## config.mk

```make
export PLATFORM = asap7
export DESIGN_NAME = uart_tx
export DESIGN_NICKNAME = d
export VERILOG_FILES = /design/src/rtl/uart_tx.sv
export SDC_FILE = /design/constraint.sdc
export NUM_CORES = 1
export LEC_CHECK = 0
export BUFFER_PORTS_ARGS = -buffer_cell BUFx2_ASAP7_75t_R
export CAP_MARGIN = 20
export CORE_ASPECT_RATIO = 1.25
export CORE_MARGIN = 2
export CORE_UTILIZATION = 25
export CORNER = BC
export DETAILED_ROUTE_END_ITERATION = 8
export HOLD_SLACK_MARGIN = 12.0
export PLACE_DENSITY = 0.39
export SLEW_MARGIN = 20
export SYNTH_ARGS = -nofsm -noshare
export SYNTH_HDL_FRONTEND = slang
export SYNTH_SLANG_ARGS = --single-unit
```

## constraint.sdc

```tcl
# times in ps, capacitances in fF
create_clock -name clk_50M -period 308 [get_ports clk_50M]
set_input_delay 77 -clock clk_50M [delete_from_list [all_inputs] [get_ports clk_50M]]
set_output_delay 77 -clock clk_50M [all_outputs]
set_load 0.5 [all_outputs]
```

## src/rtl/uart_tx.sv

```systemverilog
// rtl/uart_tx.sv - 8N1 UART transmitter with a one-byte holding register
//
// Ports:
//   clk_50M   in   1  system clock, rising edge
//   rst       in   1  synchronous active-high reset
//   tx_valid  in   1  producer offers a byte on tx_data
//   tx_data   in   8  byte to send, sampled only on acceptance
//   tx_ready  out  1  holding register empty
//   tx        out  1  registered serial line, idle high
//   tx_busy   out  1  frame in progress
//   tx_done   out  1  one-cycle pulse after each stop bit completes
module uart_tx #(
  parameter int CLKS_PER_BIT = 434
) (
  input  logic       clk_50M,
  input  logic       rst,
  input  logic       tx_valid,
  input  logic [7:0] tx_data,
  output logic       tx_ready,
  output logic       tx,
  output logic       tx_busy,
  output logic       tx_done
);

  localparam int CW = $clog2(CLKS_PER_BIT);
  localparam logic [CW-1:0] CNT_LAST = CW'(CLKS_PER_BIT - 1);

  localparam logic [1:0] S_IDLE  = 2'd0;
  localparam logic [1:0] S_START = 2'd1;
  localparam logic [1:0] S_DATA  = 2'd2;
  localparam logic [1:0] S_STOP  = 2'd3;

  logic [1:0]    state_q, state_d;
  logic [CW-1:0] cnt_q, cnt_d;
  logic [2:0]    idx_q, idx_d;
  logic [7:0]    shift_q, shift_d;
  logic [7:0]    hold_q, hold_d;
  logic          hold_full_q, hold_full_d;
  logic          tx_q, tx_d;
  logic          done_q, done_d;

  logic bit_end;
  logic accept;

  assign bit_end = (cnt_q == CNT_LAST);
  // Acceptance needs an empty holding register, so it can never coincide
  // with the FSM draining that register.
  assign accept  = tx_valid && !hold_full_q;

  always_comb begin
    state_d     = state_q;
    cnt_d       = cnt_q;
    idx_d       = idx_q;
    shift_d     = shift_q;
    hold_d      = hold_q;
    hold_full_d = hold_full_q;
    done_d      = 1'b0;

    if (accept) begin
      hold_d      = tx_data;
      hold_full_d = 1'b1;
    end

    case (state_q)
      S_IDLE: begin
        cnt_d = '0;
        idx_d = 3'd0;
        if (hold_full_q) begin
          shift_d     = hold_q;
          hold_full_d = 1'b0;
          state_d     = S_START;
        end
      end
      S_START: begin
        cnt_d = bit_end ? '0 : cnt_q + 1'b1;
        if (bit_end) begin
          state_d = S_DATA;
          idx_d   = 3'd0;
        end
      end
      S_DATA: begin
        cnt_d = bit_end ? '0 : cnt_q + 1'b1;
        if (bit_end) begin
          shift_d = {1'b0, shift_q[7:1]};
          if (idx_q == 3'd7) begin
            state_d = S_STOP;
          end else begin
            idx_d = idx_q + 3'd1;
          end
        end
      end
      default: begin
        cnt_d = bit_end ? '0 : cnt_q + 1'b1;
        if (bit_end) begin
          done_d = 1'b1;
          // A waiting byte starts immediately so back-to-back frames have no gap.
          if (hold_full_q) begin
            shift_d     = hold_q;
            hold_full_d = 1'b0;
            state_d     = S_START;
          end else begin
            state_d = S_IDLE;
          end
        end
      end
    endcase

    // The line is registered, so it follows the state being entered.
    case (state_d)
      S_START: tx_d = 1'b0;
      S_DATA:  tx_d = shift_d[0];
      default: tx_d = 1'b1;
    endcase
  end

  always_ff @(posedge clk_50M) begin
    if (rst) begin
      state_q     <= S_IDLE;
      cnt_q       <= '0;
      idx_q       <= 3'd0;
      shift_q     <= 8'd0;
      hold_q      <= 8'd0;
      hold_full_q <= 1'b0;
      tx_q        <= 1'b1;
      done_q      <= 1'b0;
    end else begin
      state_q     <= state_d;
      cnt_q       <= cnt_d;
      idx_q       <= idx_d;
      shift_q     <= shift_d;
      hold_q      <= hold_d;
      hold_full_q <= hold_full_d;
      tx_q        <= tx_d;
      done_q      <= done_d;
    end
  end

  assign tx_ready = !hold_full_q;
  assign tx       = tx_q;
  assign tx_busy  = (state_q != S_IDLE);
  assign tx_done  = done_q;

endmodule
```

==> results_dict.tcl, run 1 <==
set metrics [dict create \
    hp-start "shift_q[4]" \
    cts_tree "done" \
    grt_max_degree 18 \
    io_pins 15 \
    routed_wl_um 496 \
    start_util_pct 26.18 \
    die_w_um 12.98 \
    clockRootBuffer "BUFx4" \
    htreeDepth 2 \
    r2r_slack_ps 95 \
    grt_pass1_wl_um 781 \
    viasPerCell 6.025 \
    cp_slowest_cell "DFFHQNx1" \
    cts_resized 0 \
    ys.flop_type "DFFHQNx1" \
    fin_crit_sh_pct 81.85 \
    rr_startpoint "cnt_q[5]" \
    clk_latency_ps 41 \
    period_minus_slack_ps 252.1 \
    rows 40 \
    layout_common_cells "DFFHQNx1, NAND2x1, BUFx2" \
    ys_seq_area_share_pct 38.19 \
    ir_drop_mv 2.430 \
    whs_endpoint "shift_q[4]" \
    holdPathStages 1 \
    cp-end-kind "primary output" \
    leakage_nw 16.12 \
    coreArea_um2 96.23 \
    netlist_area_um2 25.19 \
    crit_path_max_fanout 13 \
    clk_transition_reported_paths_ps 16 \
    crit_required_ps 231 \
    layout_commonest_cell "DFFHQNx1" \
    grt_use_total_pct 3.171 \
    io_buffers 14 \
    r2r-end "tx" \
    yosysWarningCount 1 \
    die_h_um 15.22 \
    hp-class "reg -> reg" \
    whs_ps 46.37 \
    max_freq_mhz 3967 \
    grt.overflow.total 0 \
    cp.arrival_ps 175 \
    ant_nets 0 \
    placed_cells 271 \
    place_area_um2 27.57 \
    insertedDiodeCount 0 \
    dr.pass1.iters 2 \
    area_growth_pct 12.50 \
    synth-seq-cells 33 \
    hold_viol_final 0 \
    cts.sinks 33 \
    instances_no_fill 279 \
    synth_fp_nets 197 \
    critPathKind "reg -> out" \
    drc 0 \
    gp_congestion 0.5255 \
    finalSetupTns_ps 0 \
    wl_per_cell_um 1.778 \
    r2r_cells 5 \
    slowest_delay_ps 69 \
    drtIter0Drc 27 \
    p_per_area_nw_per_um2 12120 \
    nets 209 \
    worst_clock_skew_ps 2.014 \
    cts_buffers 5 \
    setup_viol 0 \
    rsz0062_at_grt "false" \
    post-dp-hpwl_um 374.1 \
    cts_setup_buffers 0 \
    crit_start "state_q[1]" \
    hold_buffers 0 \
    synth_cell_types 36 \
    final_area_um2 28.34 \
    grt_pass1_vias 1582 \
    layout-drive-gt1-share_pct 39.70 \
    die_area_um2 197.6 \
    synthesis.instances 186 \
    path_cells "NAND2x1 > BUFx2" \
    clockBufferDepth 2 \
    synth.avg_cell_area_um2 0.1355 \
    worst_slew_pin_slew_ps 121.7 \
    slew_viol_final 0 \
    post-route-util_pct 29.45 \
    relSlewSlack_pct 61.98 \
    synth-async-reset-ratio_pct 0 \
    outcome "finished, final reports clean" \
    drv_cap 0 \
    cp-start-kind "flop" \
    route.vias.total 1681 \
]
## critical path: cells and delay by family (launching register included)
family / cells / cell delay [ps]
and+or+nand+nor: 1 / 42
DFF: 1 / 69
buffers and inverters: 1 / 21
## layout make-up
cell class              instances  area (um^2)
fillers                       466        67.88
clock buffers                   7       0.6998
inverters                      13       0.6269
flip-flops and latches         33        9.623
well taps                      80        2.333
multi-input cells             131        13.97
repair buffers                 14        1.021
clock inverters                 1      0.07290
## flip-flops by register name (all words and copies together) (netlist names)
| name | count |
|---|---|
| state_q | 2 |
| tx | 1 |
| tx_done | 1 |
| hold_full_q | 1 |
| cnt_q | 9 |
| hold_q | 8 |
| idx_q | 3 |
| shift_q | 8 |
## routing by layer
layer / global-route usage [%] / up-vias / routed length, um
M3: 6.571 / 63 / 263
M6: 0 / 0 / 0
M1: - / 675 / -
M4: 1.440 / 15 / 28
M5: 1.252 / 0 / 13
M7: 0 / - / 0
M2: 6.172 / 928 / 190
## Yosys cell counts, types with 2 or more instances
library cell  instances  area (um^2)
AOI221x1              6        1.225
OR5x1                 2       0.2333
XOR2x2                2       0.3208
OA211x2              10        1.166
DFFHQNx1             33        9.623
OA31x2                3       0.6561
BUFx2                 2       0.1458
OR2x2                12        1.050
OA21x2                9       0.9185
BUFx6f                3       0.4374
NAND2x1              19        1.662
NOR2x1                7       0.6124
AOI21x1               2       0.2333
AO21x1               12        1.050
NAND2x2               2       0.2916
INVx1                11       0.4811
AND2x2               13        1.137
BUFx3                 2       0.1750
OAI21x1               4       0.4666
AND3x1                8       0.6998
OR3x1                 9       0.7873
## power breakdown
group	internal (mW)	total [mW]	switching (mW)
Sequential	0.173	0.183	0.00999
Clock	0.0524	0.109	0.0569
Combinational	0.0285	0.0514	0.0230
## how the worst max path moves through the flow
stage               to  slack, ps  cells past startpoint
5_1_grt        tx_busy         46                      2
6_report       tx_busy         56                      2
3_3_place_gp        tx         97                      5
3_5_place_dp        tx         93                      5
2_1_floorplan       tx        119                      7
4_1_cts        tx_busy         55                      2
## through the flow
stage	setup slack, ps	total power [mW]
3_3_place_gp	97.13	0.2397
2_1_floorplan	118.7	0.2322
4_1_cts	54.59	0.3471
3_5_place_dp	93.31	0.2399
5_1_grt	46.26	0.3543
6_report	55.90	0.3435
## logic make-up (layout without fill, tap and decap cells)
| logic type | after synthesis | count (layout) | synth area share, % |
|---|---|---|---|
| AND/OR/NAND/NOR | 78 | 78 | 28.53 |
| AO/OA/AOI/OAI | 50 | 50 | 25.00 |
| flip-flops | 33 | 33 | 38.19 |
| buffers and inverters | 22 | 35 | 6.366 |
| XOR/XNOR | 3 | 3 | 1.910 |
(Power assumes the default switching activity.)
==> run 2: changes to the inputs <==
clock period = 238 ps   (was 308 ps; I/O delays follow)
==> results_dict.tcl, run 2 (same netlist as run 1, synthesis figures left out) <==
set metrics [dict create \
    relSlewSlack_pct 80.05 \
    worst_slew_pin_slew_ps 63.83 \
    final_area_um2 28.99 \
    io_buffers 14 \
    hp-class "in -> reg" \
    die_w_um 12.98 \
    grt_pass1_wl_um 803 \
    route.m4.wl_um 26 \
    hold_buffers 0 \
    ant_nets 0 \
    fin_crit_sh_pct 92.12 \
    critical_path_depth 2 \
    start_util_pct 26.18 \
    clockBufferDepth 2 \
    dr.max_layer_used "M5" \
    holdPathStages 2 \
    cts_buffers 5 \
    coreArea_um2 96.23 \
    wl_m3_um 257 \
    insertedDiodeCount 0 \
    routed_wl_um 495 \
    cp-start-kind "flop" \
    top_register "cnt_q" \
    hold_viol_final 0 \
    cts_resized 0 \
    clk_latency_ps 41 \
    period_minus_slack_ps 219.2 \
    die_area_um2 197.6 \
    max_freq_mhz 4561 \
    critPathKind "reg -> out" \
    grt.overflow.total 0 \
    layout_common_cells "DFFHQNx1, NAND2x1, BUFx2" \
    r2r_cells 5 \
    layout_setup_ws_ps 18.75 \
    dr.pass1.iters 3 \
    cts_setup_buffers 0 \
    post-dp-hpwl_um 377.8 \
    rows 40 \
    wl_m2_um 197 \
    clk_transition_reported_paths_ps 17 \
    slowest_delay_ps 60 \
    clock_power_share_pct 36.3 \
    cp.arrival_ps 160 \
    area_growth_pct 15.05 \
    reg_top3 "cnt_q: 9 flops, hold_q: 8 flops, shift_q: 8 flops" \
    crit_buf_inv 1 \
    crit_path_max_fanout 11 \
    path_cells "NAND2x1 > BUFx2" \
    outcome "finished, final reports clean" \
    drc 0 \
    r2r_slack_ps 27 \
    cp_top_family "flip-flops" \
    cts.sinks 33 \
    layout_commonest_cell "DFFHQNx1" \
    grt_use_total_pct 3.210 \
    place_area_um2 28.01 \
    route.vias.total 1663 \
    htreeDepth 2 \
    gp_congestion 0.5492 \
    wl_per_cell_um 1.743 \
    power.share.combinational_pct 14.6 \
    slew_viol_final 0 \
    viasPerCell 5.856 \
    grt_max_degree 18 \
    netSwitchingFraction_pct 24.65 \
    power.switching_mw 0.1178 \
    io_pins 15 \
    worst_clock_skew_ps 2.220 \
    clockRootBuffer "BUFx4" \
    drv_cap 0 \
    finalSetupTns_ps 0 \
    seqPwrFrac_pct 49.1 \
    pre_cts_ws_ps 25.17 \
    leakage_nw 16.87 \
    rsz0062_at_grt "false" \
    p_per_area_nw_per_um2 16490 \
    cp-end-kind "primary output" \
    layout-drive-gt1-share_pct 41.18 \
    drtIter0Drc 23 \
    crit_required_ps 179 \
    ir_drop_mv 2.583 \
    cp_slowest_cell "DFFHQNx1" \
    p_int_mw 0.3600 \
    die_h_um 15.22 \
    post-route-util_pct 30.12 \
    cts_tree "done" \
    setup_viol 0 \
    nets 214 \
    largest_reg_flops 9 \
    grt_pass1_vias 1628 \
]
-- run 2: cell types whose count changed in the layout (fill, tap and decap cells not counted) --
cell,previous run,this run
BUFx3,0,5
BUFx2,15,14
INVx3,1,0
BUFx4f,1,2
BUFx12,0,1
-- run 2: path summary, 6_finish.rpt --
check                                  end        from
worst max-delay path               tx_busy  state_q[0]
worst min register to register  shift_q[6]  shift_q[6]
worst min-delay path             hold_q[0]  tx_data[0]
worst max register to register          tx    cnt_q[5]
-- run 2: through the flow --
stage          total power [mW]  hold slack [ps]  instances
2_1_floorplan            0.3004            42.24        186
3_3_place_gp             0.3120            44.41        276
3_5_place_dp             0.3119            44.79        276
4_1_cts                  0.4814            36.18        284
5_1_grt                  0.4902            35.24        284
6_report                 0.4779            36.65        284
-- run 2: final cells by class --
cell class | count | area (um^2)
repair buffers | 19 | 1.458
clock buffers | 8 | 0.9769
multi-input cells | 131 | 13.97
inverters | 13 | 0.6269
flip-flops and latches | 33 | 9.623
well taps | 80 | 2.333
fillers | 457 | 67.24
-- run 2: per-layer routing --
metal  GRT usage (%)  vias to the layer above
M7                 0                        -
M6                 0                        0
M5             1.190                        0
M4             1.319                       16
M3             6.541                       40
M2             6.575                      922
M1                 -                      685
-- run 2: worst reg2reg max path: stages (launching register included) --
cell and delay, ps:
DFFHQNx1 45, OR2x2 24, OR3x1 36, OR3x1 46
OA211x2 40, OA22x2 19
-- run 2: power by group through the flow --
| stage | logic, mW | registers [mW] | clock network [mW] |
|---|---|---|---|
| 5_1_grt | 0.0731 | 0.235 | 0.182 |
| 6_report | 0.0697 | 0.235 | 0.174 |
| 3_5_place_dp | 0.0700 | 0.242 | 0 |
| 4_1_cts | 0.0702 | 0.235 | 0.176 |
| 2_1_floorplan | 0.0618 | 0.239 | 0 |
| 3_3_place_gp | 0.0697 | 0.242 | 0 |
==> run 3: changes to the inputs <==
clock period = 220 ps   (was 238 ps; I/O delays follow)
==> results_dict.tcl, run 3 (same netlist as run 1, synthesis figures left out) <==
set metrics [dict create \
    viasPerCell 5.822 \
    layout_setup_ws_ps 15.13 \
    worst_slew_pin_slew_ps 109.8 \
    pre_cts_ws_ps 20.73 \
    fillers 483 \
    use_m3_pct 6.358 \
    r2r_cells 6 \
    power.share.combinational_pct 16.2 \
    slew_viol_final 0 \
    drtIter0Drc 25 \
    layout-drive-gt1-share_pct 42.51 \
    power.switching_mw 0.1263 \
    insertedDiodeCount 0 \
    clockRootBuffer "BUFx4" \
    die_h_um 15.22 \
    rsz0062_at_grt "false" \
    clk_latency_ps 41 \
    layout_commonest_cell "DFFHQNx1" \
    p_int_mw 0.3578 \
    relSlewSlack_pct 65.69 \
    cp_slowest_cell "DFFHQNx1" \
    critPathKind "reg -> out" \
    post-dp-hpwl_um 373 \
    setup_viol 0 \
    cp.arrival_ps 150 \
    outcome "finished, final reports clean" \
    hold_viol_final 0 \
    cts_tree "done" \
    top_usage_layer "M2" \
    max_freq_mhz 4881 \
    clk_transition_reported_paths_ps 16 \
    io_buffers 14 \
    leakage_nw 17.04 \
    worst_clock_skew_ps 2.560 \
    routed_wl_um 488 \
    reg_top3 "cnt_q: 9 flops, hold_q: 8 flops, shift_q: 8 flops" \
    use_m2_pct 6.807 \
    placed_cells 279 \
    htreeDepth 2 \
    area_growth_pct 15.51 \
    grt_use_total_pct 3.152 \
    cts_setup_buffers 0 \
    hp-class "in -> reg" \
    route.vias.total 1671 \
    grtUsagem4_pct 1.197 \
    wl_per_cell_um 1.700 \
    seqPwrFrac_pct 52.1 \
    layout_common_cells "DFFHQNx1, NAND2x1, BUFx2" \
    cp_top_family "flip-flops" \
    die_w_um 12.98 \
    die_area_um2 197.6 \
    nets 217 \
    rows 40 \
    grt_pass1_vias 1602 \
    p_per_area_nw_per_um2 16630 \
    top_register "cnt_q" \
    drc 0 \
    whs_ps 24.10 \
    instances_no_fill 287 \
    finalSetupTns_ps 0 \
    holdPathStages 2 \
    crit_path_max_fanout 10 \
    cp-start-kind "flop" \
    dr.pass1.iters 2 \
    crit_buf_inv 1 \
    grt.overflow.total 0 \
    cts.sinks 33 \
    critical_path_depth 2 \
    crit_required_ps 165 \
    fin_crit_sh_pct 93.12 \
    clockBufferDepth 2 \
    netSwitchingFraction_pct 26.09 \
    largest_reg_flops 9 \
    cts_buffers 5 \
    coreArea_um2 96.23 \
    ant_nets 0 \
    period_minus_slack_ps 204.9 \
    drv_cap 0 \
    slowest_delay_ps 62 \
    io_pins 15 \
    clock_power_share_pct 31.6 \
    start_util_pct 26.18 \
    grt_max_degree 18 \
    path_cells "NAND2x2 > BUFx2" \
    gp_congestion 0.5247 \
    cp-end-kind "primary output" \
    ir_drop_mv 3.568 \
    grt_pass1_wl_um 794 \
]
run 3: final cells by class:
cell class	instances	area, um^2	share of cell area [%]
Multi-Input combinational cell	131	14.03	48.20
Sequential cell	33	9.623	33.07
Tap cell	80	2.333	8.016
Timing Repair Buffer	22	1.720	5.912
Clock buffer	7	0.6998	2.405
Inverter	13	0.6269	2.154
Clock inverter	1	0.07290	0.2505
run 3: repair_timing:
item	CTS	global route
hold buffers	0	0
hold endpoints to repair	0	0
resized for setup	0	1
setup endpoints to repair	0	1
run 3: worst paths after layout:
kind / startpoint / to / slack, ps
max: state_q[1] / tx_busy / 15
min reg2reg: shift_q[4] / shift_q[4] / 45
min: rst / idx_q[2] / 24
max reg2reg: cnt_q[5] / shift_q[2] / 17
run 3: power by group through the flow:
stage               registers (mW)  logic, mW  clock network [mW]
floorplan                    0.258     0.0668                   0
global placement             0.260     0.0788                   0
detailed placement           0.260     0.0789                   0
CTS                          0.252     0.0792               0.158
global route                 0.253     0.0826               0.164
finish                       0.252     0.0786               0.153
run 3: per-stage QoR:
| stage | total power, mW | area [um^2] | util (%) |
|---|---|---|---|
| CTS | 0.4891 | 29.04 | 30.18 |
| global route | 0.4995 | 29.10 | 30.24 |
| global placement | 0.3391 | 28.27 | 29.38 |
| finish | 0.4841 | 29.10 | 30.24 |
| floorplan | 0.3250 | 25.19 | - |
| detailed placement | 0.3389 | 28.27 | 29.38 |
run 3: per-layer routing:
layer	wire, um	part of all wire (%)	vias up
M5	9	1.8	0
M6	0	0	0
M1	-	-	691
M2	203	42	910
M4	26	5.3	14
M7	0	0	-
M3	249	51	56
